[config.mk]
export PLATFORM = ihp-sg13g2
export DESIGN_NAME = weight_loader_flat
export DESIGN_NICKNAME = d
export VERILOG_FILES = /design/src/rtl/weight_loader_if.sv /design/src/rtl/weight_loader.sv /design/src/flat_wrapper.sv
export SDC_FILE = /design/constraint.sdc
export NUM_CORES = 1
export LEC_CHECK = 0
export BUFFER_PORTS_ARGS = -buffer_cell sg13g2_buf_2
export CORE_UTILIZATION = 53
export CTS_CLUSTER_DIAMETER = 80
export DETAILED_ROUTE_END_ITERATION = 16
export GPL_TIMING_DRIVEN = 0
export PLACE_DENSITY = 0.81
export SLEW_MARGIN = 40
export SYNTH_ARGS = -nofsm -noshare
export SYNTH_HDL_FRONTEND = slang
export SYNTH_SLANG_ARGS = --single-unit
[constraint.sdc]
create_clock -name clk -period 1.36 [get_ports clk]
set_input_delay 0.068 -clock clk [delete_from_list [all_inputs] [get_ports clk]]
set_output_delay 0.068 -clock clk [all_outputs]
set_load 0.05 [all_outputs]
[src/rtl/weight_loader_if.sv]
// Purpose: word stream in, shared weight-memory write bus plus status out.
// Latency: none, this is wiring only.
// Backpressure: s_ready qualifies s_valid; the write side has no flow control.
interface weight_loader_if #(
    parameter int numNeuron    = 30,
    parameter int addressWidth = 10,
    parameter int dataWidth    = 16
);
    logic                    s_valid;
    logic                    s_ready;
    logic [dataWidth-1:0]    s_data;
    logic [numNeuron-1:0]    wen;
    logic [addressWidth-1:0] wadd;
    logic [dataWidth-1:0]    win;
    logic                    done;
    logic                    err;

    // Host side: offers words, observes the loader outputs.
    modport master (
        output s_valid, s_data,
        input  s_ready, wen, wadd, win, done, err
    );

    // Loader side.
    modport slave (
        input  s_valid, s_data,
        output s_ready, wen, wadd, win, done, err
    );
endinterface

[src/rtl/weight_loader.sv]
// Purpose: parse header + numWeight words, write them to one neuron's weight memory.
// Latency: 1 cycle from accepted weight to wen/wadd/win; done with the last write.
// Backpressure: s_ready drops for the single DONE cycle per packet; s_valid gaps just stall.
module weight_loader #(
    parameter int numNeuron      = 30,
    parameter int numWeight      = 784,
    parameter int addressWidth   = 10,
    parameter int dataWidth      = 16,
    parameter int neuronSelWidth = 5
) (
    input  logic          clk,
    input  logic          rst_n,
    weight_loader_if.slave bus
);
    typedef enum logic [1:0] {HDR, LOAD, DONE} state_t;

    localparam logic [addressWidth-1:0] LAST_W = addressWidth'(numWeight - 1);
    localparam logic [addressWidth-1:0] ONE_W  = addressWidth'(1);
    localparam logic [numNeuron-1:0]    ONE_N  = numNeuron'(1);

    state_t                    state;
    logic [addressWidth-1:0]   wcnt;
    logic [neuronSelWidth-1:0] sel;
    logic                      drop;

    logic                      ready_q;
    logic [numNeuron-1:0]      wen_q;
    logic [addressWidth-1:0]   wadd_q;
    logic [dataWidth-1:0]      win_q;
    logic                      done_q;
    logic                      err_q;

    logic                      accept;
    logic [neuronSelWidth-1:0] hdr_sel;
    logic                      hdr_bad;

    // s_ready comes straight from a flop, so s_valid never reaches it combinationally.
    assign accept  = bus.s_valid && ready_q;
    // Header bits above the selector field are don't-care.
    assign hdr_sel = bus.s_data[neuronSelWidth-1:0];
    assign hdr_bad = (int'(hdr_sel) >= numNeuron);

    assign bus.s_ready = ready_q;
    assign bus.wen     = wen_q;
    assign bus.wadd    = wadd_q;
    assign bus.win     = win_q;
    assign bus.done    = done_q;
    assign bus.err     = err_q;

    // Packet FSM with all outputs registered; wadd/win hold between writes.
    always_ff @(posedge clk) begin
        if (!rst_n) begin
            state   <= HDR;
            wcnt    <= '0;
            sel     <= '0;
            drop    <= 1'b0;
            ready_q <= 1'b0;
            wen_q   <= '0;
            wadd_q  <= '0;
            win_q   <= '0;
            done_q  <= 1'b0;
            err_q   <= 1'b0;
        end else begin
            wen_q  <= '0;
            done_q <= 1'b0;
            case (state)
                HDR: begin
                    ready_q <= 1'b1;
                    if (accept) begin
                        sel   <= hdr_sel;
                        drop  <= hdr_bad;
                        wcnt  <= '0;
                        state <= LOAD;
                        if (hdr_bad) begin
                            err_q <= 1'b1;
                        end
                    end
                end
                LOAD: begin
                    if (accept) begin
                        // A dropped packet still walks the address, but no memory sees wen.
                        wadd_q <= wcnt;
                        win_q  <= bus.s_data;
                        wen_q  <= drop ? '0 : (ONE_N << sel);
                        if (wcnt == LAST_W) begin
                            wcnt    <= '0;
                            state   <= DONE;
                            done_q  <= 1'b1;
                            ready_q <= 1'b0;
                        end else begin
                            wcnt <= wcnt + ONE_W;
                        end
                    end
                end
                DONE: begin
                    state   <= HDR;
                    ready_q <= 1'b1;
                end
                default: begin
                    state   <= HDR;
                    ready_q <= 1'b0;
                end
            endcase
        end
    end
endmodule
[src/flat_wrapper.sv]
// flat-port wrapper written by rule: the top's interface ports become plain ports
module weight_loader_flat 
#(
    parameter int numNeuron      = 30,
    parameter int numWeight      = 784,
    parameter int addressWidth   = 10,
    parameter int dataWidth      = 16,
    parameter int neuronSelWidth = 5
)
  (clk, rst_n, bus_s_valid, bus_s_data, bus_s_ready, bus_wen, bus_wadd, bus_win, bus_done, bus_err);
  weight_loader_if #(.numNeuron(numNeuron), .addressWidth(addressWidth), .dataWidth(dataWidth)) bus_i ();
  input  logic clk;
  input  logic rst_n;
  input wire logic [$bits(bus_i.s_valid)-1:0] bus_s_valid;
  input wire logic [$bits(bus_i.s_data)-1:0] bus_s_data;
  output wire logic [$bits(bus_i.s_ready)-1:0] bus_s_ready;
  output wire logic [$bits(bus_i.wen)-1:0] bus_wen;
  output wire logic [$bits(bus_i.wadd)-1:0] bus_wadd;
  output wire logic [$bits(bus_i.win)-1:0] bus_win;
  output wire logic [$bits(bus_i.done)-1:0] bus_done;
  output wire logic [$bits(bus_i.err)-1:0] bus_err;
  assign bus_i.s_valid = bus_s_valid;
  assign bus_i.s_data = bus_s_data;
  assign bus_s_ready = bus_i.s_ready;
  assign bus_wen = bus_i.wen;
  assign bus_wadd = bus_i.wadd;
  assign bus_win = bus_i.win;
  assign bus_done = bus_i.done;
  assign bus_err = bus_i.err;
  weight_loader #(.numNeuron(numNeuron), .numWeight(numWeight), .addressWidth(addressWidth), .dataWidth(dataWidth), .neuronSelWidth(neuronSelWidth)) u_core (.clk(clk), .rst_n(rst_n), .bus(bus_i));
endmodule
======== Word-level counts from Yosys, hierarchy flattened ========
Index checks and enable logic that the tools add are counted.
word-level totals
  bits of input ports ..................... 19
  bits in registers ....................... 77
  word-level logic and storage cells ...... 46
cells by class
  bitwise gates (word level) .............. 3
  reduce and logical (&&, ||, !) cells .... 12
  muxes and demuxes ....................... 12
  add/sub/neg operators ................... 1
  shift-type cells ........................ 1
  eq/ne operators ......................... 6
  magnitude comparators ................... 1
operators by type and width
  cell                                                                count
  10-bit two-way mux                                                  3
  1-bit by 5-bit left shift with 30-bit output, first input constant  1
  10-bit case mux with 2 select lines                                 1
  3-bit AND reduction                                                 4
  10-bit by 1-bit adder with 10-bit output, second input constant     1
  10-bit == test, second input constant                               1
  2-bit two-way mux                                                   3
  2-bit by 1-bit != test with 1-bit output, second input constant     3
  2-bit AND reduction                                                 3
  5-bit >= comparator, second input constant                          1
  2-bit case mux with 2 select lines                                  1
  4-bit OR reduction                                                  1
  1-bit two-way mux                                                   3
  1-bit inverter                                                      3
  2-bit by 1-bit == test with 1-bit output, second input constant     1
  2-bit == test, second input constant                                1
  2-bit logical NOT                                                   1
  1-bit case mux with 2 select lines                                  1
  2-bit nonzero test                                                  1
  2-bit OR reduction                                                  1
  1-bit logical AND                                                   1

======== Longest topological paths before layout ========
Gate-level depths: netlist (run 1).
  word-level depth ........................ 4
  depth in mapped cells ................... 7
  depth with buffers taken out ............ 4

======== Least setup slack after synthesis (run 1) ========
No wires, ideal clock.
  path type ............................... flip-flop to flip-flop
  start point ............................. reg u_core.ready_q (netlist: u_core.bus.s_ready)
  end point ............................... reg u_core.wen_q[11] (netlist: u_core.bus.wen[11])
  buffers on the path ..................... 1
  setup time .............................. 0.123 ns
  stages on the path, launching flop included .. 6
  required time ........................... 1.237 ns
  period minus slack after synthesis ...... 1.162 ns
  data arrival time ....................... 1.039 ns
  slack ................................... 0.198 ns
  path through ............................ dfrbpq_1 > nor2b_1 > nand4_1 > or4_1 > buf_1 > nor2_1
between the ends
  cells in the longest elaborated chain, start to end .. 3
ends and longest elaborated chain
  what                          RTL line             RTL
  start, declared               weight_loader.sv:26  logic ready_q;
  start signal, assigned        weight_loader.sv:57  ready_q <= 1'b0;
  start signal, assigned        weight_loader.sv:68  ready_q <= 1'b1;
  start signal, assigned        weight_loader.sv:89  ready_q <= 1'b0;
  1-bit logical AND             weight_loader.sv:38  assign accept = bus.s_valid && ready_q;
  1-bit inverter (no line)      --
  4-bit OR reduction (no line)  --
  end signal, assigned          weight_loader.sv:84  wen_q <= drop ? '0 : (ONE_N << sel);
  end, declared                 weight_loader.sv:27  logic [numNeuron-1:0] wen_q;
No other way between the ends.
A chain may end at the register's enable or synchronous reset.

======== Final worst setup path (run 1) ========
  start point ............................. reg u_core.state[1]
  end point ............................... reg u_core.wadd_q[1] (netlist: u_core.bus.wadd[1])
between the ends
  cells in the longest elaborated chain, start to end .. 2
ends and longest elaborated chain
  what                                      RTL line             RTL
  start, declared                           weight_loader.sv:21  state_t state;
  start signal, assigned                    weight_loader.sv:53  state <= HDR;
  start signal, assigned                    weight_loader.sv:73  state <= LOAD;
  start signal, assigned                    weight_loader.sv:87  state <= DONE;
  2-bit by 1-bit == test with 1-bit output  weight_loader.sv:66  case (state)
  2-bit AND reduction (no line)             --
  end signal, assigned                      weight_loader.sv:82  wadd_q <= wcnt;
  end, declared                             weight_loader.sv:28  logic [addressWidth-1:0] wadd_q;
No other way between the ends.

==> summary.txt, run 1 <==
compound-gate portion of the synthesized area: 11.0%
Mean Syn Cell Area: 18.5 um^2
layout overhead on the synthesized area: 36.6%
Max clock buf depth: 2
Hold Path Class: in -> reg
Crit. End Element: flip-flop
Fin Hold WS: 0.0276 ns
total number of H-tree levels: 4
P_int: 0.00406 W
sw power: 0.000739 W
vias in the first global route: 2,852
largest net degree at the start of global routing: 17
area of the die: 19,600 um^2
Die Ht: 140 um
Ant. Diodes: 0
status: finished with violations
Worst EP arrival: 1.47 ns
worst slew pin tran: 0.393 ns
failing checks: fanout limit
worst-case clock skew: 0.00410 ns
DRC Markers: 0
antenna violations before repair: 0
VDD IR max: 0.00539 V
Post-Synthesis Cells: 314
slew margin rel.: 84.3%
max-fanout violation count: 1
detailed-route vias per instance: 5.49
critical path class: reg -> reg
Clk Latency, worst-skew pair: 0.34 ns
DP Wirelength: 9000 um
clock sinks: 77
design area: 7960 um^2
setup violators final: 0
fraction of layout instances using a drive strength above 1: 20.3%
CTS clock-pin slew for the worst setup and hold paths: 0.03 ns
post-synthesis xor/xnor area fraction: 1.50%
Yosys cell types: 23
Switching Fraction: 15.4%
leakage power: 220 nW
GRT Total Usage: 8.93%
most frequent cells in the layout: buf_2, tiehi, dfrbpq_1
root buffer cell: buf_4
GPL Wtd Cong: 0.515
clock share of power: 30.7%
worst reg2reg startpoint: u_core.state[1]$_SDFFE_PN0P_
Routed WL: 12,500 um
wire per inst: 23.9 um
first-pass GRT wire length: 19,300 um
simple-gate share of the synthesized area: 19.2%
Seq/Total Area, Yosys: 64.8%
setup_tns: 0 ns
most common cell after layout, fill and taps aside: buf_2
Hold Path Origin: rst_n
Mapped Area: 5820 um^2
Design Power: 0.00480 W
core outline area: 10,600 um^2
fin util: 74.9%
f_max: 791 MHz
Sequential Power Share: 64.6%
Port-buffer cells: 76
Initial DRC Count: 224
Synth Warn #: 1
period utilization: 93.0%
post-synthesis mux area share: 0%
Hold Violations, Final: 0
IO Pins: 78
Synth Register Bits: 77
critical path startpoint category: flip-flop
Worst Path Max Fanout: 8
DR vias: 2,860
Die Width: 140 um
Placed Area: 7190 um^2
row count: 27
starting density of the core: 54.8%
clock tree from TritonCTS: done
Power per Cell Area: 603 nW/um^2
TritonRoute pass-1 iters: 4
Period minus WS final: 1.26 ns
largest family of logic cells by synthesized area: simple AND/OR/NAND/NOR gates
Inserted Clock Buffers: 17
Critical Path RT: 1.57 ns
Logic pwr share: 4.7%
Tapcell Cnt: 0
CP startpoint: u_core.state[1]$_SDFFE_PN0P_
Max Slew Vio Count: 0
maximum capacitance violations: 0
grt total ovfl: 0
nets: 539
DRT antenna net count: 0
==> power by group through the flow <==
stage	registers [W]	logic (W)	clock network (W)
after floorplan	0.00315	0.0000923	0
after global placement	0.00313	0.000162	0
after detailed placement	0.00313	0.000179	0
after CTS	0.00310	0.000213	0.00150
after global routing	0.00310	0.000246	0.00159
final	0.00310	0.000224	0.00148
==> registers in the layout (all words and copies together) (netlist names) <==
name                flops
u_core.bus.done         1
u_core.bus.s_ready      1
u_core.bus.wadd        10
u_core.sel              5
u_core.bus.wen         30
u_core.bus.err          1
u_core.bus.win         16
u_core.state            2
u_core.drop             1
u_core.wcnt            10
==> logic make-up (layout without fill, tap and decap cells) <==
logic type,after synthesis,after routing
buffers and inverters,27,158
AOI/OAI and AO/OA,70,70
xor gates and xnor gates,6,6
DFF,77,77
other,1,77
and+or+nand+nor,133,133
==> final cells by class <==
cell class / instances / area (um^2)
multi-input cells: 209 / 1870
plain buffers: 19 / 156
repair buffers: 111 / 1150
clock buffers: 17 / 392
flip-flops and latches: 77 / 3770
fillers: 449 / 2670
tie cells: 77 / 559
inverters: 8 / 43.5
clock inverters: 3 / 16.3
==> worst max-delay path, cell delays in order, from the launching register on <==
cell,delay (ns)
dfrbpq_2,0.20
nand3b_1,0.11
buf_4,0.10
buf_4,0.10
nor2_2,0.07
buf_4,0.11
buf_4,0.11
buf_2,0.11
buf_8,0.09
nand2_1,0.07
a21oi_2,0.08
==> synth_stat cells <==
library cell	count	share of area, %
and2_1	1	0.16
buf_4	2	0.50
xnor2_1	6	1.5
nor2b_1	6	0.93
and3_1	2	0.44
inv_1	8	0.75
nor2_1	49	6.1
o21ai_1	34	5.3
nand2_1	38	4.7
nor3_1	3	0.47
nor4_1	3	0.56
dfrbpq_1	77	65
a21o_1	2	0.44
nand2b_1	3	0.47
and4_1	3	0.75
buf_1	17	2.1
nor2_2	1	0.19
nand4_1	10	1.9
nand3_1	9	1.4
nand3b_1	3	0.65
a21oi_1	34	5.3
or4_1	2	0.50
tiehi	1	0.12
==> worst paths after layout <==
check / end / slack [ns] / cells after the start
setup / recovery: u_core.bus.wadd[1]$_SDFFE_PN0P_ / 0.1 / 10
hold reg to reg: u_core.state[0]$_SDFFE_PN0P_ / 0.28 / 1
hold / removal: u_core.wcnt[9]$_SDFFE_PN0P_ / 0.03 / 3
setup reg to reg: u_core.bus.wadd[1]$_SDFFE_PN0P_ / 0.1 / 10
==> layer usage <==
metal	routed length, um	track usage [%]	vias up	share of wire, %
Metal1	-	-	1463	-
Metal2	7020	24.7	1291	56
Metal3	4990	12.5	104	40
Metal4	459	0	2	3.7
Metal5	12	0	-	0.096
==> through the flow <==
stage | cells | setup WS [ns]
6_report | 521 | 0.0952
3_5_place_dp | 483 | -0.183
3_3_place_gp | 466 | 0.130
4_1_cts | 520 | 0.0273
5_1_grt | 521 | -0.00288
2_1_floorplan | 390 | 0.198
==> what timing repair did <==
item	CTS	global route
resized for setup	8	7
setup buffers	0	1
pin swaps	0	1
hold buffers	17	0
endpoints found under the setup margin	25	23
endpoints found under the hold margin	23	0
Power figures use the tool's default switching activity.
==> inputs of run 2 (changes only) <==
RECOVER_POWER = 50   (was default)
==> run 2 against run 1 <==
Compared with the run above:
- cell area down 1.4%
- critical path type unchanged
- the flow still finishes with violations (fanout limit)
- first-iteration DRC count rose by 4.9%
- total power is essentially flat
- wire length down 0.71%
- critical endpoint unchanged
- combinational power is essentially flat
- via count increased by 0.28%
- clock skew about the same
==> summary.txt, run 2 (synthesized netlist as in run 1, its figures left out) <==
status: finished with violations
failing checks: fanout limit
Worst EP arrival: 1.47 ns (about the same)
Port-buffer cells: 76 (unchanged)
Die Width: 140 um (unchanged)
Clk Latency, worst-skew pair: 0.34 ns (about the same)
critical path startpoint category: flip-flop
Metal4 Use GR: 0% (unchanged)
most frequent cells in the layout: buf_1, tiehi, dfrbpq_1
largest net degree at the start of global routing: 17 (unchanged)
grt Metal2 use: 24.7% (unchanged)
vias in the first global route: 2,852 (unchanged)
clock tree from TritonCTS: done
TritonRoute pass-1 iters: 4 (unchanged)
GPL Wtd Cong: 0.515 (unchanged)
design area: 7840 um^2 (-1.4%)
Max Slew Vio Count: 0 (unchanged)
Design Power: 0.00480 W (about the same)
leakage power: 220 nW (-0.11%)
Critical Path RT: 1.56 ns (about the same)
Tapcell Cnt: 0 (unchanged)
max-fanout violation count: 1 (unchanged)
Initial DRC Count: 235 (+4.9%)
Placed Area: 7190 um^2 (unchanged)
fraction of layout instances using a drive strength above 1: 8.83% (-12 points)
GRT Total Usage: 8.93% (unchanged)
grt total ovfl: 0 (unchanged)
# fillers: 478 (+6.5%)
Hold Path Class: in -> reg
Die Ht: 140 um (unchanged)
grt Metal3 use: 12.5% (unchanged)
first-pass GRT wire length: 19,300 um (unchanged)
most common cell after layout, fill and taps aside: buf_1
final worst setup slack: 0.0939 ns (-0.00131 ns)
CTS clock-pin slew for the worst setup and hold paths: 0.03 ns (about the same)
Inserted Clock Buffers: 17 (unchanged)
IO Pins: 78 (unchanged)
layout overhead on the synthesized area: 34.7%
DRC Markers: 0 (unchanged)
hold path endpoint: u_core.wcnt[9]$_SDFFE_PN0P_
setup_tns: 0 ns (unchanged)
max FFs per register: 30 (unchanged)
detailed-route vias per instance: 5.50 (+0.28%)
total number of H-tree levels: 4 (unchanged)
Worst Path Max Fanout: 8 (unchanged)
DP Wirelength: 9000 um (unchanged)
VDD IR max: 0.00600 V (+11%)
slew margin rel.: 84.3% (about the same)
CP startpoint: u_core.state[1]$_SDFFE_PN0P_
maximum capacitance violations: 0 (unchanged)
f_max: 790 MHz (-0.10%)
Hold Path Origin: rst_n
critical path class: reg -> reg
worst hold path depth: 3 (unchanged)
Hold Violations, Final: 0 (unchanged)
R2R depth: 10 (unchanged)
antenna violations before repair: 0 (unchanged)
wire per inst: 23.8 um (-0.71%)
Ant. Diodes: 0 (unchanged)
worst slew pin tran: 0.394 ns (+0.000917 ns)
Power per Cell Area: 612 nW/um^2 (+1.4%)
Routed WL: 12,400 um (-0.71%)
setup slack, reg-to-reg: 0.09 ns (about the same)
Crit. End Element: flip-flop
setup violators final: 0 (unchanged)
area of the die: 19,600 um^2 (unchanged)
row count: 27 (unchanged)
core outline area: 10,600 um^2 (unchanged)
nets: 539 (unchanged)
starting density of the core: 54.8% (unchanged)
DRT antenna net count: 0 (unchanged)
Period minus WS final: 1.27 ns (+0.00131 ns)
GRT busiest layer: Metal2
Max clock buf depth: 2 (unchanged)
DR vias: 2,868 (+0.28%)
worst reg2reg startpoint: u_core.state[1]$_SDFFE_PN0P_
clock sinks: 77 (unchanged)
pre-CTS WS: -0.183 ns (unchanged)
reg-to-reg endpoint: u_core.bus.wadd[1]$_SDFFE_PN0P_
period utilization: 93.1% (+0.097 points)
root buffer cell: buf_4
worst-case clock skew: 0.00402 ns (-0.0000821 ns)
## run 2: cell count changes in the layout (fill, tap and decap cells not counted)
cell,change
buf_1,+60
buf_2,-59
buf_4,-1
## run 2: per-layer routing
metal   share of wire, %  wire length (um)
Metal4               3.4               422
Metal5            0.0081                 1
Metal3                40              5000
Metal2                56              6960
## run 2: how the worst max path moves through the flow
stage                                           end  slack, ns  cells after the start
finish              u_core.bus.wadd[1]$_SDFFE_PN0P_       0.09                     10
global route            u_core.wcnt[4]$_SDFFE_PN0P_     -0.003                      8
CTS                 u_core.bus.wadd[1]$_SDFFE_PN0P_       0.03                     10
detailed placement  u_core.bus.wadd[1]$_SDFFE_PN0P_      -0.18                     10
global placement      u_core.bus.wen[29]$_SDFF_PP0_       0.13                      5
floorplan             u_core.bus.wen[11]$_SDFF_PP0_       0.20                      5
## run 2: what timing repair did
item                       in CTS  in global routing
hold endpoints to repair       23                  0
setup buffers                   0                  1
cloned                          0                  0
gates resized for setup         8                  7
pin swaps                       0                  1
hold buffers                   17                  0
setup endpoints to repair      25                 23
## run 2: layout make-up
class	count	area, um^2	area share, %
flip-flops and latches	77	3770	48.1
multi-input cells	209	1870	23.8
repair buffers	111	1040	13.2
tie cells	77	559	7.12
clock buffers	17	392	5.00
plain buffers	19	156	1.99
inverters	8	43.5	0.555
clock inverters	3	16.3	0.208
## run 2: through the flow
| step | instances | hold slack (ns) | util [%] |
|---|---|---|---|
| floorplan | 390 | 0.174 | - |
| detailed placement | 483 | 0.244 | 67.6 |
| global placement | 466 | 0.238 | 66.5 |
| CTS | 520 | 0.0164 | 74.3 |
| global route | 521 | 0.0125 | 73.8 |
| finish | 521 | 0.0291 | 73.8 |
## run 2: power breakdown
group          internal, W  switching, W
combinational    0.0000781      0.000143
clock             0.000893      0.000586
sequential         0.00309     0.0000122
total              0.00406      0.000741
## run 2: worst max-delay path: stages (launching register included)
cell      delay, ns
dfrbpq_2       0.20
nand3b_1       0.11
buf_4          0.10
buf_4          0.10
nor2_2         0.07
buf_4          0.11
buf_4          0.11
buf_2          0.11
buf_8          0.09
nand2_1        0.07
a21oi_2        0.08
==> inputs of run 3 (changes only) <==
ABC_AREA = 1   (was default)
CORE_UTILIZATION = 50   (was 53)
PLACE_DENSITY = 0.77   (was 0.81)
SKIP_CTS_REPAIR_TIMING = 1   (was default)
==> run 3 against run 2 <==
Compared with the run above:
- the flow still finishes with violations (fanout limit)
- total power increased by 0.39%
- synthesized area decreased by 3.0%
- synthesized cell count shrank 1.3%
- first-iteration DRC count up 4.3%
- cell area shrank 3.1%
- clock-buffer cell count is the same
- sequential share of layout area rose by 1.5 points
- critical endpoint is now u_core.bus.wadd[6]$_SDFFE_PN0P_
==> summary.txt, run 3 <==
Initial DRC Count: 245 (+4.3%)
period utilization: 91.6% (-1.5 points)
GRT Total Usage: 7.48% (-1.4 points)
DRC Markers: 0 (unchanged)
Worst Path Max Fanout: 8 (unchanged)
Power per Cell Area: 634 nW/um^2 (+3.6%)
Worst EP arrival: 1.44 ns (-0.03 ns)
worst-case clock skew: 0.00369 ns (-0.000333 ns)
DP Wirelength: 8350 um (-7.2%)
core outline area: 10,800 um^2 (+1.4%)
worst reg2reg startpoint: u_core.bus.s_ready$_SDFFE_PN0P_
CTS clock-pin slew for the worst setup and hold paths: 0.03 ns (about the same)
# fillers: 527 (+10%)
Mapped Area: 5650 um^2 (-3.0%)
Hold Path Class: in -> reg
clock sinks: 77 (unchanged)
Post-Synthesis Cells: 310 (-1.3%)
status: finished with violations
cell with the most instances after synthesis: dfrbpq_1
DRT antenna net count: 0 (unchanged)
maximum capacitance violations: 0 (unchanged)
worst slew pin tran: 0.253 ns (-0.140 ns)
clock tree from TritonCTS: done
slew margin rel.: 89.9% (+5.6 points)
Period minus WS final: 1.25 ns (-0.0208 ns)
Synth Register Bits: 77 (unchanged)
Inserted Clock Buffers: 17 (unchanged)
fin util: 70.5% (-3.2 points)
GPL Wtd Cong: 0.524 (+1.8%)
Yosys cell types: 20 (-13%)
worst hold path depth: 5 (+2)
Max clock buf depth: 2 (unchanged)
antenna violations before repair: 0 (unchanged)
root buffer cell: buf_4
Multi-input gate area: 1520 um^2 (-18%)
hold path endpoint: u_core.wcnt[9]$_SDFFE_PN0P_
Crit. End Element: flip-flop
f_max: 803 MHz (+1.7%)
register area: 3770 um^2 (about the same)
max-fanout violation count: 1 (unchanged)
row count: 27 (unchanged)
Max Slew Vio Count: 0 (unchanged)
most frequent cells in the layout: dfrbpq_1, tiehi, buf_1
leakage power: 233 nW (+6.0%)
first-pass GRT wire length: 16,600 um (-14%)
VDD IR max: 0.00742 V (+24%)
largest net degree at the start of global routing: 17 (unchanged)
TritonRoute pass-1 iters: 7 (+3)
failing checks: fanout limit
reg-to-reg endpoint: u_core.bus.wadd[6]$_SDFFE_PN0P_
Post-synth top flop: dfrbpq_1
starting density of the core: 52.4% (-2.4 points)
Critical Path RT: 1.55 ns (about the same)
grt total ovfl: 0 (unchanged)
Tapcell Cnt: 0 (unchanged)
total number of H-tree levels: 4 (unchanged)
DR vias: 2,608 (-9.1%)
Synth area leaders: dfrbpq_1, a21oi_1, o21ai_1, inv_1, nor2_1
fraction of layout instances using a drive strength above 1: 10.1% (+1.3 points)
Design Power: 0.00482 W (+0.39%)
vias in the first global route: 2,593 (-9.1%)
Die Ht: 141 um (+1.0%)
nets: 531 (-1.5%)
Fin Hold WS: 0.0228 ns (-0.00627 ns)
Synth Warn #: 1 (unchanged)
IO Pins: 78 (unchanged)
Clk Latency, worst-skew pair: 0.33 ns (about the same)
Mean Syn Cell Area: 18.2 um^2 (-1.8%)
Seq/Total Area, Yosys: 66.8% (+2.0 points)
Synth area leader: dfrbpq_1
Die Width: 141 um (+1.0%)
layout overhead on the synthesized area: 34.6% (about the same)
area of the die: 20,000 um^2 (+2.1%)
Hold Violations, Final: 0 (unchanged)
max FFs per register: 30 (unchanged)
critical path class: reg -> reg
setup violators final: 0 (unchanged)
detailed-route vias per instance: 5.08 (-7.6%)
Hold Path Origin: bus_s_valid
Port-buffer cells: 77 (+1.3%)
setup slack, reg-to-reg: 0.11 ns (+0.02 ns)
wire per inst: 20.9 um (-12%)
Post-synth top cells: dfrbpq_1, inv_1, a21oi_1
Routed WL: 10,700 um (-13%)
share of the synthesized area in the top cell type: 66.8% (+2.0 points)
R2R depth: 10 (unchanged)
critical path startpoint category: flip-flop
Ant. Diodes: 0 (unchanged)
==> run 3: cell types whose count changed after synthesis, moves of 3 or more <==
| cell | delta |
|---|---|
| inv_1 | +37 |
| nand4_1 | -8 |
| nor3_1 | +15 |
| buf_1 | -10 |
| and4_1 | -3 |
| nor2b_1 | -4 |
| nand2_1 | -19 |
| buf_2 | +5 |
| nor2_1 | -17 |
| nand3_1 | +6 |
| nor4_1 | -3 |
| xnor2_1 | -6 |
| a21oi_1 | +7 |
==> run 3: stage by stage <==
stage	instances	setup slack, ns	setup TNS [ns]	instance area, um^2
after floorplan	386	0.237	0	6200
after global placement	463	0.187	0	6900
after detailed placement	475	-0.0857	-0.851	6990
after CTS	495	-0.102	-1.12	7390
after global routing	513	-0.00441	-0.00441	7600
final	513	0.115	0	7600
==> run 3: worst max-delay path by stage <==
stage | start | end | depth (start not counted)
2_1_floorplan | u_core.bus.s_ready$_SDFFE_PN0P_ | u_core.bus.wen[24]$_SDFF_PP0_ | 7
3_5_place_dp | u_core.bus.s_ready$_SDFFE_PN0P_ | u_core.bus.wadd[6]$_SDFFE_PN0P_ | 10
5_1_grt | u_core.bus.s_ready$_SDFFE_PN0P_ | u_core.bus.wadd[6]$_SDFFE_PN0P_ | 10
3_3_place_gp | u_core.bus.s_ready$_SDFFE_PN0P_ | u_core.bus.wen[28]$_SDFF_PP0_ | 7
6_report | u_core.bus.s_ready$_SDFFE_PN0P_ | u_core.bus.wadd[6]$_SDFFE_PN0P_ | 10
4_1_cts | u_core.bus.s_ready$_SDFFE_PN0P_ | u_core.bus.wadd[6]$_SDFFE_PN0P_ | 10
==> run 3: kinds of logic after synthesis <==
family,share of synthesized area (%)
and+or+nand+nor,15.2
other,0.128
AOI/OAI and AO/OA,11.7
buffers and inverters,6.17
DFF,66.8
==> run 3: routing by layer <==
layer   up-vias  routed length [um]  track usage (%)
Metal5        -                   5                0
Metal4        2                 467                0
Metal2     1127                5880             19.8
Metal1     1407                   -                -
Metal3       72                4400             11.1
==> run 3: layout make-up <==
| type | instances | share of cell area, % |
|---|---|---|
| clock inverters | 3 | 0.215 |
| clock buffers | 17 | 5.16 |
| flip-flops and latches | 77 | 49.6 |
| repair buffers | 107 | 13.0 |
| multi-input cells | 174 | 20.0 |
| inverters | 46 | 3.37 |
| plain buffers | 12 | 1.26 |
| tie cells | 77 | 7.35 |
==> run 3: power breakdown <==
part	switching (W)	internal [W]	total (W)
clock	0.000556	0.000891	0.00145
sequential	0.0000178	0.00311	0.00313
combinational	0.000161	0.0000805	0.000242
total	0.000735	0.00408	0.00482
==> run 3: critical path, cell delays in order (launching register included) <==
cell,delay [ns]
dfrbpq_1,0.21
nand2_2,0.07
nor2_2,0.10
inv_4,0.06
nor2_2,0.06
buf_2,0.10
buf_4,0.11
buf_2,0.10
buf_4,0.13
o21ai_1,0.07
a21oi_1,0.09
